[src/rtl/saturn_bus_ctrl.sv]
// saturn_bus_ctrl: turns per-cycle core nibble requests into Saturn bus command
// sequences (LOAD_PC / PC_READ / PC_WRITE) and tracks a shadow bus pointer.
// Latency: hit = strobe on the send edge, read data on the next recv edge;
// a miss costs 6 bus cycles (LOAD_PC + 5 address nibbles) before the retry.
// Backpressure: o_stall holds the core during an address reload and forever
// after a bus error (which only reset clears).
//
// Ports:
//   i_clk, i_reset_n          clock, async active-low reset
//   i_en_bus_send/_recv       phase-0 / phase-1 one-clock enables
//   i_req, i_write, i_addr,   core access request (sampled on send phase)
//   i_wdata
//   o_nibble, o_valid         read data and one-clock update pulse
//   o_stall, o_error          core hold, sticky bus error
//   o_bus_strobe, o_bus_cmd,  registered bus command interface
//   o_bus_nibble_out
//   i_bus_nibble_in,          bus return nibble and error flag (recv phase)
//   i_bus_error
module saturn_bus_ctrl (
  input  logic        i_clk,
  input  logic        i_reset_n,
  input  logic        i_en_bus_send,
  input  logic        i_en_bus_recv,
  input  logic        i_req,
  input  logic        i_write,
  input  logic [19:0] i_addr,
  input  logic [3:0]  i_wdata,
  output logic [3:0]  o_nibble,
  output logic        o_valid,
  output logic        o_stall,
  output logic        o_error,
  output logic        o_bus_strobe,
  output logic [3:0]  o_bus_cmd,
  output logic [3:0]  o_bus_nibble_out,
  input  logic [3:0]  i_bus_nibble_in,
  input  logic        i_bus_error
);

  localparam logic [3:0] CMD_NOP   = 4'd0;
  localparam logic [3:0] CMD_READ  = 4'd1;
  localparam logic [3:0] CMD_WRITE = 4'd2;
  localparam logic [3:0] CMD_LOAD  = 4'd3;

  typedef enum logic [2:0] {
    S_IDLE      = 3'd0,
    S_LOAD_CMD  = 3'd1,
    S_LOAD_ADDR = 3'd2,
    S_XFER      = 3'd3,
    S_ERROR     = 3'd4
  } state_t;

  state_t      state_q, state_d;
  logic [19:0] bus_pc_q, bus_pc_d;
  logic        pc_known_q, pc_known_d;
  logic [19:0] ld_addr_q, ld_addr_d;
  logic [2:0]  ld_cnt_q, ld_cnt_d;
  logic        xfer_wr_q, xfer_wr_d;
  logic [3:0]  nibble_q, nibble_d;
  logic        valid_q, valid_d;
  logic        stall_q, stall_d;
  logic        error_q, error_d;
  logic        strobe_q, strobe_d;
  logic [3:0]  cmd_q, cmd_d;
  logic [3:0]  nout_q, nout_d;

  logic [3:0]  ld_nibble;
  logic        hit;

  // Address nibble currently due on the bus, least significant first.
  always_comb begin
    ld_nibble = 4'd0;
    case (ld_cnt_q)
      3'd0:    ld_nibble = ld_addr_q[3:0];
      3'd1:    ld_nibble = ld_addr_q[7:4];
      3'd2:    ld_nibble = ld_addr_q[11:8];
      3'd3:    ld_nibble = ld_addr_q[15:12];
      3'd4:    ld_nibble = ld_addr_q[19:16];
      default: ld_nibble = 4'd0;
    endcase
  end

  assign hit = pc_known_q && (i_addr == bus_pc_q);

  always_comb begin
    state_d    = state_q;
    bus_pc_d   = bus_pc_q;
    pc_known_d = pc_known_q;
    ld_addr_d  = ld_addr_q;
    ld_cnt_d   = ld_cnt_q;
    xfer_wr_d  = xfer_wr_q;
    nibble_d   = nibble_q;
    valid_d    = 1'b0;
    stall_d    = stall_q;
    error_d    = error_q;
    strobe_d   = 1'b0;
    cmd_d      = cmd_q;
    nout_d     = nout_q;

    if (i_en_bus_recv) begin
      // Recv phase wins if both enables ever coincide.
      if (state_q != S_ERROR && i_bus_error) begin
        error_d    = 1'b1;
        stall_d    = 1'b1;
        pc_known_d = 1'b0;
        state_d    = S_ERROR;
      end else if (state_q == S_XFER) begin
        if (!xfer_wr_q) begin
          nibble_d = i_bus_nibble_in;
          valid_d  = 1'b1;
        end
        // The bus auto-increments its PC on every read/write; wraps at 2^20.
        bus_pc_d = bus_pc_q + 20'd1;
        state_d  = S_IDLE;
      end
    end else if (i_en_bus_send) begin
      unique case (state_q)
        S_IDLE: begin
          if (i_req) begin
            strobe_d = 1'b1;
            if (hit) begin
              cmd_d     = i_write ? CMD_WRITE : CMD_READ;
              nout_d    = i_write ? i_wdata : 4'd0;
              xfer_wr_d = i_write;
              state_d   = S_XFER;
            end else begin
              ld_addr_d = i_addr;
              cmd_d     = CMD_LOAD;
              nout_d    = 4'd0;
              stall_d   = 1'b1;
              ld_cnt_d  = 3'd0;
              state_d   = S_LOAD_CMD;
            end
          end
        end
        S_LOAD_CMD: begin
          strobe_d = 1'b1;
          cmd_d    = CMD_LOAD;
          nout_d   = ld_nibble;
          ld_cnt_d = ld_cnt_q + 3'd1;
          state_d  = S_LOAD_ADDR;
        end
        S_LOAD_ADDR: begin
          strobe_d = 1'b1;
          cmd_d    = CMD_LOAD;
          nout_d   = ld_nibble;
          if (ld_cnt_q == 3'd4) begin
            // Fifth nibble out: the bus PC now matches the latched address.
            bus_pc_d   = ld_addr_q;
            pc_known_d = 1'b1;
            stall_d    = 1'b0;
            ld_cnt_d   = 3'd0;
            state_d    = S_IDLE;
          end else begin
            ld_cnt_d = ld_cnt_q + 3'd1;
          end
        end
        S_XFER:  ;
        S_ERROR: ;
        default: ;
      endcase
    end
  end

  always_ff @(posedge i_clk or negedge i_reset_n) begin
    if (!i_reset_n) begin
      state_q    <= S_IDLE;
      bus_pc_q   <= 20'd0;
      pc_known_q <= 1'b0;
      ld_addr_q  <= 20'd0;
      ld_cnt_q   <= 3'd0;
      xfer_wr_q  <= 1'b0;
      nibble_q   <= 4'd0;
      valid_q    <= 1'b0;
      stall_q    <= 1'b0;
      error_q    <= 1'b0;
      strobe_q   <= 1'b0;
      cmd_q      <= CMD_NOP;
      nout_q     <= 4'd0;
    end else begin
      state_q    <= state_d;
      bus_pc_q   <= bus_pc_d;
      pc_known_q <= pc_known_d;
      ld_addr_q  <= ld_addr_d;
      ld_cnt_q   <= ld_cnt_d;
      xfer_wr_q  <= xfer_wr_d;
      nibble_q   <= nibble_d;
      valid_q    <= valid_d;
      stall_q    <= stall_d;
      error_q    <= error_d;
      strobe_q   <= strobe_d;
      cmd_q      <= cmd_d;
      nout_q     <= nout_d;
    end
  end

  assign o_nibble         = nibble_q;
  assign o_valid          = valid_q;
  assign o_stall          = stall_q;
  assign o_error          = error_q;
  assign o_bus_strobe     = strobe_q;
  assign o_bus_cmd        = cmd_q;
  assign o_bus_nibble_out = nout_q;

endmodule

[config.mk]
export PLATFORM = asap7
export DESIGN_NAME = saturn_bus_ctrl
export DESIGN_NICKNAME = d
export VERILOG_FILES = /design/src/rtl/saturn_bus_ctrl.sv
export SDC_FILE = /design/constraint.sdc
export NUM_CORES = 1
export LEC_CHECK = 0
export BUFFER_PORTS_ARGS = -buffer_cell BUFx2_ASAP7_75t_R
export CAP_MARGIN = 0
export CORE_ASPECT_RATIO = 0.8
export CORE_MARGIN = 1
export CORE_UTILIZATION = 32
export CORNER = TC
export CTS_BUF_LIST = BUFx8_ASAP7_75t_R BUFx16f_ASAP7_75t_R
export DETAILED_ROUTE_END_ITERATION = 10
export SLEW_MARGIN = 10
export SYNTH_ARGS = -nofsm -noshare
export SYNTH_HDL_FRONTEND = slang
export SYNTH_SLANG_ARGS = --single-unit
[constraint.sdc]
# times in ps, capacitances in fF
create_clock -name i_clk -period 445 [get_ports i_clk]
set_input_delay 133.5 -clock i_clk [delete_from_list [all_inputs] [get_ports i_clk]]
set_output_delay 133.5 -clock i_clk [all_outputs]
set_load 1 [all_outputs]
==> impl_metrics.ini, run 1 <==
[route]
wl_per_cell_microns = 2.22
drt-total-wl_mm = 1.41
ant_nets = 0
drt_iter0_drc = 142
via_per_inst = 7.33
via_count = 4664
drc_errors = 0
drt_pass1_iterations = 4

[timing]
fin_setup_tns_ps = 0
worst_pin_slew_ps = 175
slew_headroom = 0.455
hold_viol_final = 0
finalClockSkew_ps = 3.38
max_freq_ghz = 2.57
setup_viol = 0
grt_setup_unrepaired = no
drv_slew = 0
finalCriticalPeriod_ps = 389
timing.final.crit_share = 0.875

[placement]
post-dp-hpwl_mm = 1.05
portBuffers = 48
finalWeightedCongestion = 0.589

[floorplanning]
rows = 44
num_io_pins = 51
dieArea_sq_um = 239
fp.coreArea_sq_um = 178
start_util = 0.326
die_height_microns = 14.0
die_w_microns = 17.0

[cts]
cts_resized = 0
htree_levels = 3
cts_root_buf = BUFx8
postCtsSetupBuffers = 0
clock_latency_ps = 54
clk_path_buf_depth = 2
cts_tree = built
cts_made_buffers = 9
cts.clk_slew.worst_paths_ps = 15
cts.sinks = 62
holdBufCountCts = 0

[cells_and_area]
seqCellArea_sq_um = 23.5
fillers = 922
area_growth_pct = 16.6
diodes = 0
nets = 578
fin_util = 0.380
multi_input_area_sq_um = 29.0
drive_above_1_share = 0.246

[synthesis]
netlist_area_sq_um = 57.9
ys_warn_count = 1
synth.avg_cell_area_sq_um = 0.131
async_flop_share = 1.00
synth_flop_cell = DFFASRHQNx1
ys_types = 31
postSynthCellCount = 441
synth-seq-area-share = 0.406
synth_seq_cells = 62

[worst_setup_path]
rr_worst_depth = 7
required_ps = 480
path_class = in2reg
end_kind = flop
r2r_end = ld_addr_q[2]
r2r_setup_slack_ps = 56
worstReg2RegStart = bus_pc_q[5]
crit_path_max_fanout = 11
cp-start-kind = input pin
cp.arrival_ps = 424

[min_path]
min_to = pc_known_q
hp-class = reg2reg
holdPathStages = 1
hold_start = pc_known_q

[global_routing]
grt_max_degree = 44
grt_pass1_wl_mm = 2.16
overflow = 0
grt_pass1_vias = 4073
grt.total_usage = 0.0730

[run_status]
status = finished clean

[power]
leakage_uw = 0.0478
power_density_nw_per_um2 = 6760
ir_worst_vdd_mv = 1.79

[flow_run]
cap_violations = 0
[critical path, cell delays in order]
cell	delay [ps]
BUFx2	16
XNOR2x2	34
OR5x1	51
OR3x1	35
OR3x1	61
NAND2x1	33
BUFx3	33
AO21x1	24
[stage by stage]
step           area [sq um]  instances  setup slack (ps)  hold WS (ps)  total power, uW
6_report               67.5        636              55.6          60.5              456
5_1_grt                67.5        636              46.2          62.0              472
4_1_cts                67.5        636              57.1          60.5              458
3_5_place_dp           65.4        620              6.01          60.0              316
3_3_place_gp           65.4        620              9.08          60.6              315
2_1_floorplan          60.6        503              55.2          54.7              286
[power breakdown]
group,switching [uW],internal (uW)
registers,30.4,156
clock network,67.5,74.2
logic,63.4,65.3
[layer usage]
metal	GRT usage	wire length, microns	vias to the layer above
M7	0	0	-
M6	0	0	0
M5	0.0167	34	0
M4	0.0250	162	37
M3	0.136	650	313
M2	0.180	561	2638
M1	-	-	1676
[final cells by class]
type,instances,share of cell area
multi-input cells,280,0.429
flip-flops and latches,62,0.348
repair buffers,62,0.0709
inverters,64,0.0415
tie cells,64,0.0415
well taps,88,0.0380
clock buffers,9,0.0233
clock inverters,7,0.00735
[registers in the layout (all words and copies together), names as in the netlist]
name and flops:
ld_cnt_q 3, xfer_wr_q 1, o_stall 1, pc_known_q 1, o_error 1, ld_addr_q 20, o_bus_strobe 1, bus_pc_q 20
o_valid 1, o_bus_nibble_out 4, o_bus_cmd 2, o_nibble 4, state_q 3
[layout by cell type (no fill, tap or decap), drive strengths merged]
master and n:
TIELO 2, AND3 27, TIEHI 62, AND4 3, NOR2 19, AO32 2, OR2 6, NAND2 20
AO21 51, AO221 3, INV 71, AOI21 7, OR4 10, OA21 18, OAI22 14, OAI21 14
AND2 8, OA22 6, OR5 13, AOI22 4, AO22 8, XNOR2 8, AND5 1, DFFASRHQN 62
BUF 71, OA211 9, OR3 27, XOR2 2
[kinds of logic after synthesis]
| kind of cell | share of synthesized area |
|---|---|
| compound gates | 0.260 |
| xor+xnor | 0.0277 |
| buf+inv | 0.0917 |
| flops | 0.406 |
| other cells | 0.00151 |
| simple gates | 0.213 |
[how the worst max path moves through the flow]
| stage | depth (start not counted) | startpoint | to |
|---|---|---|---|
| floorplan | 8 | i_addr[5] | ld_addr_q[0] |
| global placement | 8 | i_addr[5] | ld_addr_q[9] |
| detailed placement | 8 | i_addr[5] | ld_addr_q[7] |
| CTS | 6 | bus_pc_q[1] | bus_pc_q[19] |
| global route | 6 | bus_pc_q[1] | bus_pc_q[19] |
| finish | 8 | i_addr[5] | ld_addr_q[2] |
[Yosys cell counts, types with 9 or more instances]
| cell | number | share of area |
|---|---|---|
| AND3x1 | 27 | 0.041 |
| AO21x1 | 51 | 0.077 |
| BUFx2 | 30 | 0.038 |
| DFFASRHQNx1 | 62 | 0.41 |
| INVx1 | 64 | 0.048 |
| NAND2x1 | 20 | 0.030 |
| NOR2x1 | 19 | 0.029 |
| OA211x2 | 9 | 0.018 |
| OA21x2 | 18 | 0.032 |
| OAI21x1 | 14 | 0.028 |
| OAI22x1 | 14 | 0.035 |
| OR3x1 | 27 | 0.041 |
| OR4x1 | 10 | 0.018 |
| OR5x1 | 13 | 0.026 |
No activity file was read; power rests on OpenSTA's default activity.
==> run 2: changes to the inputs <==
--- a/config.mk
+++ b/config.mk
@@ -8,11 +8,11 @@
 export BUFFER_PORTS_ARGS = -buffer_cell BUFx2_ASAP7_75t_R
 export CAP_MARGIN = 0
 export CORE_ASPECT_RATIO = 0.8
-export CORE_MARGIN = 1
-export CORE_UTILIZATION = 32
+export CORE_UTILIZATION = 25
 export CORNER = TC
 export CTS_BUF_LIST = BUFx8_ASAP7_75t_R BUFx16f_ASAP7_75t_R
 export DETAILED_ROUTE_END_ITERATION = 10
+export MAX_ROUTING_LAYER = M5
 export SLEW_MARGIN = 10
 export SYNTH_ARGS = -nofsm -noshare
 export SYNTH_HDL_FRONTEND = slang
==> run 2 against run 1 <==
Net effect: combinational power barely moved; fmax rose by 2.2%; die area rose by 24%; sequential cell count did not move; highest routed layer unchanged; clock skew rose by 1.2 ps; non-clock buffer count rose by 6; setup slack improved by 8.4 ps; count of clock-buffer cells in the layout did not move.
==> impl_metrics.ini, run 2 (synthesis gave the netlist of run 1 again) <==
[timing]
grt_setup_unrepaired = no
timing.final.crit_share = 0.856
setup_ws_ps = 64.0
drv_slew = 0
finalClockSkew_ps = 4.58
setup_viol = 0
finalCriticalPeriod_ps = 381
worst_pin_slew_ps = 142
hold_ws_ps = 60.0
max_freq_ghz = 2.62
slew_headroom = 0.555
hold_viol_final = 0
fin_setup_tns_ps = 0

[route]
drc_errors = 0
via_count = 4527
via_per_inst = 6.92
drt-total-wl_mm = 1.43
drt_iter0_drc = 139
wl_per_cell_microns = 2.19
ant_nets = 0
drt_pass1_iterations = 4

[floorplanning]
rows = 50
die_height_microns = 15.6
fp.coreArea_sq_um = 229
num_io_pins = 51
die_w_microns = 19.0
dieArea_sq_um = 297
start_util = 0.253

[flow_run]
cap_violations = 0

[global_routing]
grt_pass1_wl_mm = 2.17
grt.total_usage = 0.0760
grt_max_degree = 28
grt_pass1_vias = 3953
overflow = 0

[power]
p_total_uw = 464
ir_worst_vdd_mv = 2.48
power_density_nw_per_um2 = 6780
leakage_uw = 0.0489

[cts]
cts_resized = 0
clock_latency_ps = 55
htree_levels = 3
cts.sinks = 62
cts_made_buffers = 9
cts.clk_slew.worst_paths_ps = 18
cts_tree = built
holdBufCountCts = 0
postCtsSetupBuffers = 0
cts_root_buf = BUFx8
clk_path_buf_depth = 2

[placement]
portBuffers = 48
finalWeightedCongestion = 0.622
pre_cts_ws_ps = 8.55
place_area_sq_um = 66.3
post-dp-hpwl_mm = 1.09

[worst_setup_path]
crit_slowest_cell = DFFASRHQNx1
cp-start-kind = flop
path_class = reg2reg
end_kind = flop
crit_path_max_fanout = 11
cp.arrival_ps = 417
worstReg2RegStart = bus_pc_q[5]
path_buf_inv = 1
crit_family = simple AND/OR/NAND/NOR gates
crit_top_cell = OR3x1
r2r_setup_slack_ps = 64
worstPathCellList = XNOR2x2 -> OR5x1 -> OR3x1 -> OR3x1 -> NAND2x1 -> BUFx3 -> AO21x1
cpPeakStageDelay_ps = 85
rr_worst_depth = 7
r2r_end = ld_addr_q[16]
required_ps = 481

[cells_and_area]
final_common_cell = INVx1
largestRegisters = bus_pc_q: 20 flops, ld_addr_q: 20 flops
drive_above_1_share = 0.256
mostFrequentLayoutCells = 64 x INVx1, 62 x DFFASRHQNx1, 62 x TIEHIx1
area_growth_pct = 18.3
design_area_sq_um = 68.5
diodes = 0
nets = 584

[min_path]
hp-class = reg2reg
min_to = pc_known_q
hold_start = pc_known_q
holdPathStages = 1

[run_status]
status = finished clean
## run 2: cell types whose count changed in the layout (fill, tap and decap cells not counted)
cell and change:
INVx3 -1, INVx1 -1, BUFx3 +6, INVx5 +1, INVx6 +1
## run 2: how the worst max path moves through the flow
stage                     slack, ps        start  depth (start not counted)             to
final                            64  bus_pc_q[5]                          7  ld_addr_q[16]
after global routing             54  bus_pc_q[5]                          7  ld_addr_q[16]
after CTS                        66  bus_pc_q[5]                          7  ld_addr_q[16]
after detailed placement          9    i_addr[5]                          8   ld_addr_q[8]
after global placement           14    i_addr[7]                          8   ld_addr_q[6]
after floorplan                  55    i_addr[5]                          8   ld_addr_q[0]
## run 2: metrics by stage
step	instances	util
after floorplan	503	-
after global placement	638	0.290
after detailed placement	638	0.290
after CTS	654	0.299
after global routing	654	0.299
final	654	0.299
## run 2: report_power, final
part,internal [uW],switching [uW],total [uW]
combinational,66.3,64.7,131
clock,76.1,73.0,149
sequential,156,28.8,184
## run 2: layout make-up
type / count / area (sq um)
Tie cell: 64 / 2.80
Multi-Input combinational cell: 280 / 29.0
Clock buffer: 9 / 1.57
Sequential cell: 62 / 23.5
Inverter: 64 / 2.80
Clock inverter: 7 / 0.598
Fill cell: 1118 / 160
Tap cell: 100 / 2.92
Timing Repair Buffer: 68 / 5.31
## run 2: metal layers
metal,routed length (microns),GRT usage
M7,0,-
M2,638,0.155
M4,142,0.0175
M6,0,-
M5,38,0.0144
M3,610,0.100
